## src/rtl/nibble_serial_adder.sv

```systemverilog
// Serial adder that adds two W-bit operands one nibble per clock through a
// 4-bit ripple cell, then holds the sum, carry-out and overflow until acknowledged.
module nibble_serial_adder #(
    parameter int NNIB = 4
) (
    input  logic              Clock,
    input  logic              Resetn,
    input  logic              start,
    input  logic              Cin,
    input  logic [4*NNIB-1:0] X,
    input  logic [4*NNIB-1:0] Y,
    output logic              in_ready,
    output logic [4*NNIB-1:0] S,
    output logic              Cout,
    output logic              Ovf,
    output logic              out_valid,
    input  logic              out_ack
);

    localparam int W  = 4 * NNIB;
    localparam int CW = $clog2(NNIB);

    typedef enum logic [1:0] {
        IDLE = 2'd0,
        RUN  = 2'd1,
        DONE = 2'd2
    } state_t;

    state_t          state_reg;
    state_t          state_next;

    logic [W-1:0]    x_reg;
    logic [W-1:0]    y_reg;
    logic [W-1:0]    s_reg;
    logic            carry_reg;
    logic [CW-1:0]   cnt_reg;
    logic            cout_reg;
    logic            ovf_reg;

    logic            last_nib;
    logic [CW+1:0]   base;
    logic [3:0]      x_nib;
    logic [3:0]      y_nib;
    logic [3:0]      cell_sum;
    logic [4:0]      rip;

    assign last_nib = (cnt_reg == CW'(NNIB - 1));
    assign base     = {cnt_reg, 2'b00};
    assign x_nib    = x_reg[base +: 4];
    assign y_nib    = y_reg[base +: 4];

    // Ripple cell; rip[3] is the carry into the nibble's top bit, needed for Ovf.
    always_comb begin
        rip      = '0;
        cell_sum = '0;
        rip[0]   = carry_reg;
        for (int i = 0; i < 4; i++) begin
            cell_sum[i] = x_nib[i] ^ y_nib[i] ^ rip[i];
            rip[i+1]    = (x_nib[i] & y_nib[i]) | (rip[i] & (x_nib[i] ^ y_nib[i]));
        end
    end

    always_ff @(posedge Clock or negedge Resetn) begin
        if (!Resetn) begin
            state_reg <= IDLE;
        end else begin
            state_reg <= state_next;
        end
    end

    always_comb begin
        state_next = state_reg;
        in_ready   = 1'b0;
        out_valid  = 1'b0;
        case (state_reg)
            IDLE: begin
                in_ready = 1'b1;
                if (start) begin
                    state_next = RUN;
                end
            end
            RUN: begin
                if (last_nib) begin
                    state_next = DONE;
                end
            end
            DONE: begin
                out_valid = 1'b1;
                if (out_ack) begin
                    state_next = IDLE;
                end
            end
            default: begin
                state_next = IDLE;
            end
        endcase
    end

    always_ff @(posedge Clock or negedge Resetn) begin
        if (!Resetn) begin
            x_reg     <= '0;
            y_reg     <= '0;
            s_reg     <= '0;
            carry_reg <= 1'b0;
            cnt_reg   <= '0;
            cout_reg  <= 1'b0;
            ovf_reg   <= 1'b0;
        end else begin
            case (state_reg)
                IDLE: begin
                    if (start) begin
                        x_reg     <= X;
                        y_reg     <= Y;
                        carry_reg <= Cin;
                        cnt_reg   <= '0;
                        s_reg     <= '0;
                    end
                end
                RUN: begin
                    s_reg[base +: 4] <= cell_sum;
                    carry_reg        <= rip[4];
                    if (last_nib) begin
                        cnt_reg  <= '0;
                        cout_reg <= rip[4];
                        ovf_reg  <= rip[3] ^ rip[4];
                    end else begin
                        cnt_reg <= cnt_reg + 1'b1;
                    end
                end
                default: begin
                end
            endcase
        end
    end

    assign S    = s_reg;
    assign Cout = cout_reg;
    assign Ovf  = ovf_reg;

endmodule

```

## config.mk

```make
export PLATFORM = ihp-sg13g2
export DESIGN_NAME = nibble_serial_adder
export DESIGN_NICKNAME = d
export VERILOG_FILES = /design/src/rtl/nibble_serial_adder.sv
export SDC_FILE = /design/constraint.sdc
export NUM_CORES = 1
export LEC_CHECK = 0
export ABC_AREA = 0
export BUFFER_PORTS_ARGS = -buffer_cell sg13g2_buf_1
export CAP_MARGIN = 10
export CORE_MARGIN = 24
export CORE_UTILIZATION = 42
export CTS_CLUSTER_SIZE = 5
export DETAILED_ROUTE_END_ITERATION = 6
export SLEW_MARGIN = 40
export SYNTH_ARGS = -nofsm -noshare
export SYNTH_HDL_FRONTEND = slang
export SYNTH_SLANG_ARGS = --single-unit
export TNS_END_PERCENT = 20
```

## constraint.sdc

```tcl
create_clock -name Clock -period 1.9 [get_ports Clock]
set_clock_uncertainty 0.1 [all_clocks]
set_input_delay 0.285 -clock Clock [delete_from_list [all_inputs] [get_ports Clock]]
set_output_delay 0.285 -clock Clock [all_outputs]
set_load 0.02 [all_outputs]
```

==> results.yml, run 1 <==
drt:
  dr.pass1.iters: 4
  dr_wl_metal3_mm: 4.82
  finalWirelength_mm: 10.1
  vias_per_cell: 6.60
  drt-wirelength-per-cell_um: 28.8
  drt_iter0_drc: 136
  vias: 2323
  routed-wl-metal4_um: 358
  metal2_length_mm: 4.93
  ant_nets: 0
  drc: 0
timing:
  fmax_mhz: 601
  timing.final.crit_period_ns: 1.66
  post-route-period-util_pct: 87.6
  slew_violations: 0
  final.setup.tns_ns: 0
  slew_headroom_pct: 86.3
  setup_viol: 0
  fanout_violations: 0
  worst_pin_slew_ns: 0.345
  rsz0062_at_grt: "false"
  finalHoldViolCount: 0
worst_hold_path:
  min_from: "out_ack"
  hp-class: "input port to register"
  min_path_cells: 2
  holdPathEnd: "state_reg[1]$_DFFE_PN0P_"
floorplanning:
  core_area_um2: 12500
  io_pins: 57
  die_area_um2: 26200
  num_rows: 29
  num_tap_cells: 0
  initial_core_util_pct: 43.6
  fp.dieW_um: 162
  die_h_um: 162
yosys:
  syn_nets: 305
  postSynthCellCount: 268
  synth_top_area_share_pct: 49.5
  ys.flop_type: "dfrbpq_1"
  netlist_area_um2: 5440
  ys_seq_area_share_pct: 49.5
  syn_area_per_cell_um2: 20.3
  synth_top_area_cell: "dfrbpq_1"
  synth_area_leaders: "dfrbpq_1, mux2_1, mux4_1, nor3_1, o21ai_1"
  ys_warn_count: 1
  synth_cell_types: 31
  synth_seq_cells: 55
placement:
  io_buffers: 56
  dp_hpwl_mm: 8.22
  dpl-instance-area_um2: 5800
  place_congestion: 0.524
grt:
  grt_start_max_net_pins: 9
  grt_overflow: 0
  grt_pass1_vias: 2446
  track_usage_pct: 5.36
  antenna_found_initial: 0
  grt_pass1_wl_mm: 15.7
run:
  drv_cap: 0
finish:
  n_antenna_cell: 0
  fillers: 715
  finalInstanceArea_um2: 5940
  drive_above_1_share_pct: 5.68
  area_growth_pct: 9.14
  fin_nets: 390
critical_path:
  reg2regPathDepth: 7
  slowest_delay_ns: 0.29
  cp_slowest_cell: "mux4_1"
  cp.required_ns: 1.91
  critPathMaxFanout: 7
  r2r_start: "cnt_reg[0]$_DFFE_PN0P_"
  regToRegEndpoint: "S[11]$_DFFE_PN0P_"
  worstSetupPathType: "register to register"
  r2r_slack_ns: 0.24
  crit_chain: "buf_8, mux4_1, xnor2_1, buf_1, nor3_1, a221oi_1, nand4_1"
  critPathLaunchType: "register"
  critical_path_arrival_ns: 1.67
  worstSetupEndpointType: "register"
clocking:
  cts_buffer_depth: 2
  htreeDepth: 3
  clk_pin_slew_ns: 0.06
  clkSinkCount: 55
  cts_tree: "done"
  insertion_delay_ns: 0.24
  cts_root_buf: "buf_4"
  cts-buffers-inserted: 9
  postCtsSetupBuffers: 0
  post_cts_resized: 0
  hold_buffers: 0
run_status:
  status: "finished clean"
[how the worst max path moves through the flow]
stage | from | endpoint | slack (ns) | cells past startpoint
global route | cnt_reg[0]$_DFFE_PN0P_ | S[11]$_DFFE_PN0P_ | 0.1 | 7
global placement | cnt_reg[0]$_DFFE_PN0P_ | S[11]$_DFFE_PN0P_ | 0.26 | 7
finish | cnt_reg[0]$_DFFE_PN0P_ | S[11]$_DFFE_PN0P_ | 0.24 | 7
CTS | cnt_reg[0]$_DFFE_PN0P_ | S[11]$_DFFE_PN0P_ | 0.25 | 7
floorplan | cnt_reg[0]$_DFFE_PN0P_ | S[15]$_DFFE_PN0P_ | 0.48 | 7
detailed placement | cnt_reg[0]$_DFFE_PN0P_ | S[15]$_DFFE_PN0P_ | 0.23 | 7
[final cells by class]
| class | count | area (um2) | share of cell area, % |
|---|---|---|---|
| inverters | 5 | 27.2 | 0.458 |
| clock buffers | 9 | 131 | 2.20 |
| repair buffers | 98 | 746 | 12.6 |
| multi-input cells | 184 | 2340 | 39.3 |
| flip-flops and latches | 55 | 2690 | 45.4 |
| clock inverters | 1 | 5.44 | 0.0917 |
[layer usage]
| metal | share of wire (%) | track usage [%] |
|---|---|---|
| Metal5 | 0.35 | 0 |
| Metal4 | 3.5 | 0.138 |
| Metal3 | 48 | 9.14 |
| Metal2 | 49 | 12.5 |
[metrics by stage]
step	hold slack, ns	utilization (%)	instances	worst slack, ns
3_3_place_gp	0.175	46.5	342	0.260
3_5_place_dp	0.179	46.5	342	0.234
6_report	0.115	47.6	352	0.236
4_1_cts	0.102	47.6	352	0.248
2_1_floorplan	0.199	-	268	0.477
5_1_grt	0.0936	47.6	352	0.0951
[cells in the mapped netlist, types with 2 or more instances]
master and number:
a21oi_2 2, dfrbpq_1 55, buf_4 4, a221oi_1 8, nor2_1 7, nand4_1 12, xor2_1 3, nand2b_1 6
a21o_2 4, and2_1 4, buf_16 2, nor3_1 25, buf_2 4, o21ai_1 22, nand2_1 7, nand3_1 17
xnor2_1 5, inv_1 5, buf_8 6, a22oi_1 4, a21oi_1 3, buf_1 8, or2_1 6, mux2_1 32
nor4_1 4, mux4_1 8
[cell usage in the layout, fill, tap and decap left out, drive strengths merged]
cell type  instances
and2               5
nor2               7
mux2              32
a22oi              4
nand4             12
a221oi             8
xor2               3
or2                6
o21ai             22
nand3             17
a21oi              5
nor2b              1
or3                1
nor4               4
xnor2              5
nor3              25
nand2              8
a21o               4
buf              107
or4                1
dfrbpq            55
inv                6
mux4               8
nand2b             6
[critical path, delay by kind of cell (launching register included)]
kind	cells	cell delay, ns
AOI/OAI and AO/OA	1	0.19
buffers and inverters	2	0.32
xor gates and xnor gates	1	0.16
DFF	1	0.27
and+or+nand+nor	2	0.21
muxes	1	0.29
[cells by family (layout without fill, tap and decap cells)]
kind of cell / Yosys count / after routing / synth area share [%]
AO/OA/AOI/OAI: 43 / 43 / 8.70
buffers and inverters: 29 / 113 / 7.57
XOR/XNOR: 8 / 8 / 2.13
multiplexers: 40 / 40 / 16.3
flip-flops: 55 / 55 / 49.5
AND/OR/NAND/NOR: 93 / 93 / 15.8
Power of run 1 is left out: the tool's default activity adds up to more than one toggle a clock period on the data nets, which glitch-free logic cannot reach.
==> run 2, diff against run 1 <==
--- a/config.mk
+++ b/config.mk
@@ -8,6 +8,7 @@
 export ABC_AREA = 0
 export BUFFER_PORTS_ARGS = -buffer_cell sg13g2_buf_1
 export CAP_MARGIN = 10
+export CORE_ASPECT_RATIO = 0.7
 export CORE_MARGIN = 24
 export CORE_UTILIZATION = 42
 export CTS_CLUSTER_SIZE = 5
==> constraint.sdc (replaced) <==
create_clock -name Clock -period 1.9 [get_ports Clock]
set_clock_uncertainty 0.1 [all_clocks]
set_input_delay 0.38 -clock Clock [delete_from_list [all_inputs] [get_ports Clock]]
set_output_delay 0.38 -clock Clock [all_outputs]
set_load 0.005 [all_outputs]
==> results.yml, run 2 (synthesized netlist as in run 1, its figures left out) <==
run_status:
  status: "finished clean"
floorplanning:
  core_area_um2: 12300
  num_rows: 24
  io_pins: 57
  die_area_um2: 26400
  fp.dieW_um: 184
  die_h_um: 143
  initial_core_util_pct: 44.2
  num_tap_cells: 0
worst_hold_path:
  hp-class: "register to register"
clocking:
  cts_root_buf: "buf_4"
  cts_buffer_depth: 2
  cts_tree: "done"
  htreeDepth: 3
  clk_pin_slew_ns: 0.06
  insertion_delay_ns: 0.24
  cts-buffers-inserted: 9
  clkSinkCount: 55
grt:
  track_usage_pct: 5.46
  antenna_found_initial: 0
  grt_overflow: 0
  grt_start_max_net_pins: 9
  grt_pass1_wl_mm: 16.1
  grt_pass1_vias: 2507
timing:
  fanout_violations: 0
  worst_pin_slew_ns: 0.328
  fmax_mhz: 565
  final.setup.tns_ns: 0
  slew_violations: 0
  setup_viol: 0
  finalHoldViolCount: 0
  rsz0062_at_grt: "false"
  timing.final.crit_period_ns: 1.77
  slew_headroom_pct: 86.9
  post-route-period-util_pct: 93.2
placement:
  dp_hpwl_mm: 8.18
  place_congestion: 0.494
  io_buffers: 56
critical_path:
  cp.required_ns: 1.93
  critical_path_arrival_ns: 1.80
  r2r_slack_ns: 0.13
  critPathMaxFanout: 8
  worstSetupEndpointType: "register"
  critPathLaunchType: "register"
  worstSetupPathType: "register to register"
finish:
  n_antenna_cell: 0
  area_growth_pct: 9.10
  drive_above_1_share_pct: 6.86
  layout_commonest_cell: "buf_1"
  fin_nets: 388
  mostFrequentLayoutCells: "buf_1, dfrbpq_1, mux2_1"
drt:
  vias: 2360
  dr.pass1.iters: 4
  drt-wirelength-per-cell_um: 29.6
  drt_iter0_drc: 146
  drc: 0
  finalWirelength_mm: 10.4
  vias_per_cell: 6.74
  ant_nets: 0
run:
  drv_cap: 0
## run 2: worst paths after layout
check                                         to  cells after the start                   start
setup / recovery               S[15]$_DFFE_PN0P_                      7  cnt_reg[0]$_DFFE_PN0P_
hold / removal                 S[10]$_DFFE_PN0P_                      2       S[10]$_DFFE_PN0P_
setup reg to reg               S[15]$_DFFE_PN0P_                      7  cnt_reg[0]$_DFFE_PN0P_
hold reg to reg                S[10]$_DFFE_PN0P_                      2       S[10]$_DFFE_PN0P_
max in group asynchronous  x_reg[14]$_DFFE_PN0P_                      3                  Resetn
min in group asynchronous      S[12]$_DFFE_PN0P_                      2                  Resetn
## run 2: per-layer routing
| metal | vias up | global-route usage, % | routed length (um) |
|---|---|---|---|
| Metal3 | 70 | 10.1 | 5290 |
| Metal5 | - | 0 | 0 |
| Metal1 | 1203 | - | - |
| Metal4 | 0 | 0.0175 | 329 |
| Metal2 | 1087 | 11.9 | 4750 |
## run 2: layout make-up
class                           instances  area [um2]
Clock buffer                            9         131
Clock inverter                          1        5.44
Fill cell                             720        6390
Inverter                                5        27.2
Multi-Input combinational cell        184        2340
Sequential cell                        55        2690
Timing Repair Buffer                   96         744
## run 2: what timing repair did
action | in CTS | in global routing
setup endpoints to repair | 0 | 1
resized for setup | 0 | 0
setup buffers | 0 | 2
hold buffers | 0 | 0
hold endpoints to repair | 0 | 0
## run 2: critical path: stages, from the launching register on
cell,delay (ns)
dfrbpq_1,0.32
buf_8,0.15
mux4_1,0.27
o21ai_1,0.26
and2_2,0.23
buf_1,0.14
a221oi_1,0.11
nand4_1,0.07
## run 2: stage by stage
stage / utilization (%) / area (um2) / worst slack (ns) / hold WS, ns / instances
floorplan: - / 5440 / 0.477 / 0.175 / 268
global placement: 46.9 / 5780 / 0.206 / 0.177 / 338
detailed placement: 46.9 / 5780 / 0.128 / 0.181 / 338
CTS: 48.0 / 5920 / 0.112 / 0.192 / 348
global route: 48.2 / 5940 / 0.0323 / 0.194 / 350
finish: 48.2 / 5940 / 0.129 / 0.195 / 350
Power of run 2 is left out for the same reason.
==> run 3, diff against run 2 <==
==> constraint.sdc (replaced) <==
create_clock -name Clock -period 1.81 [get_ports Clock]
set_clock_uncertainty 0.1 [all_clocks]
set_input_delay 0.362 -clock Clock [delete_from_list [all_inputs] [get_ports Clock]]
set_output_delay 0.362 -clock Clock [all_outputs]
set_load 0.005 [all_outputs]
==> results.yml, run 3 (synthesized netlist as in run 1, its figures left out) <==
finish:
  drive_above_1_share_pct: 7.45
  layout_commonest_cell: "buf_1"
  area_growth_pct: 9.40
  mostFrequentLayoutCells: "buf_1, dfrbpq_1, mux2_1"
  final_util_pct: 48.3
  fin_nets: 387
  n_antenna_cell: 0
worst_hold_path:
  min_from: "out_ack"
  hp-class: "input port to register"
timing:
  post-route-period-util_pct: 92.6
  finalHoldViolCount: 0
  fanout_violations: 0
  final.setup.tns_ns: 0
  slew_violations: 0
  rsz0062_at_grt: "false"
  setup_viol: 0
  slew_headroom_pct: 87.6
  timing.final.crit_period_ns: 1.68
  worst_pin_slew_ns: 0.311
  fmax_mhz: 597
placement:
  dp_hpwl_mm: 8.45
  place_congestion: 0.494
  io_buffers: 56
critical_path:
  worst-path-buf-inv: 2
  critPathMaxFanout: 8
  worstSetupPathType: "register to register"
  critPathLaunchType: "register"
  critPathTopFamily: "buffers and inverters"
  cp.required_ns: 1.81
  cp_slowest_cell: "mux4_1"
  r2r_start: "cnt_reg[0]$_DFFE_PN0P_"
  startpoint: "cnt_reg[0]$_DFFE_PN0P_"
  critical_path_arrival_ns: 1.68
  r2r_slack_ns: 0.13
  worstSetupEndpointType: "register"
  crit_chain: "buf_4, mux4_1, xor2_1, buf_1, a221oi_1, nand4_1"
  slowest_delay_ns: 0.33
clocking:
  clk_pin_slew_ns: 0.06
  insertion_delay_ns: 0.25
  cts-buffers-inserted: 9
  htreeDepth: 3
  postCtsSetupBuffers: 0
  cts_root_buf: "buf_4"
  clkSinkCount: 55
  cts_buffer_depth: 2
  cts_tree: "done"
drt:
  routed-wl-metal4_um: 157
  drt_iter0_drc: 125
  dr_wl_metal3_mm: 5.35
  drc: 0
  ant_nets: 0
  finalWirelength_mm: 10.6
  drt-wirelength-per-cell_um: 30.3
  vias: 2288
  dr.pass1.iters: 4
  vias_per_cell: 6.56
  metal2_length_mm: 5.07
floorplanning:
  die_h_um: 143
  core_area_um2: 12300
  num_rows: 24
  io_pins: 57
  fp.dieW_um: 184
  initial_core_util_pct: 44.2
  num_tap_cells: 0
  die_area_um2: 26400
run_status:
  status: "finished clean"
run:
  drv_cap: 0
grt:
  grt_start_max_net_pins: 9
  track_usage_pct: 5.59
  grt_pass1_vias: 2468
  grt_pass1_wl_mm: 16.4
  antenna_found_initial: 0
  grt_overflow: 0
## run 3: changes by cell type in the layout (fill, tap and decap cells not counted)
cell and change:
buf_8 +1, buf_2 -1, buf_1 -2, dfrbpq_1 -1, buf_4 +1, dfrbpq_2 +1
## run 3: area by class of cell
class | instances | area (um2)
multi-input combinational | 184 | 2340
timing repair buffer | 95 | 758
clock buffer | 9 | 131
sequential | 55 | 2700
inverter | 5 | 27.2
fill | 732 | 6370
clock inverter | 1 | 5.44
## run 3: final timing paths
kind                                            end  cells past startpoint
max in group asynchronous      x_reg[0]$_DFFE_PN0P_                      4
min in group asynchronous          S[7]$_DFFE_PN0P_                      1
min                        state_reg[1]$_DFFE_PN0P_                      2
max                               S[11]$_DFFE_PN0P_                      6
min reg2reg                       S[12]$_DFFE_PN0P_                      2
max reg2reg                       S[11]$_DFFE_PN0P_                      6
## run 3: layer usage
metal | global-route usage [%] | share of wire [%]
Metal5 | 0 | 0
Metal4 | 0 | 1.5
Metal3 | 9.97 | 51
Metal2 | 12.7 | 48
## run 3: repair_timing
item                                    4_1_cts  5_1_grt
resized for setup                             0        2
hold buffers                                  0        0
endpoints found under the setup margin        0        2
## run 3: through the flow
stage | instance area, um2 | worst slack [ns] | hold WS (ns) | cells
finish | 5950 | 0.134 | 0.174 | 349
detailed placement | 5810 | 0.150 | 0.180 | 339
global route | 5950 | 0.0141 | 0.155 | 349
floorplan | 5440 | 0.387 | 0.175 | 268
CTS | 5950 | 0.108 | 0.169 | 349
global placement | 5810 | 0.223 | 0.178 | 339
Power of run 3 is left out for the same reason.
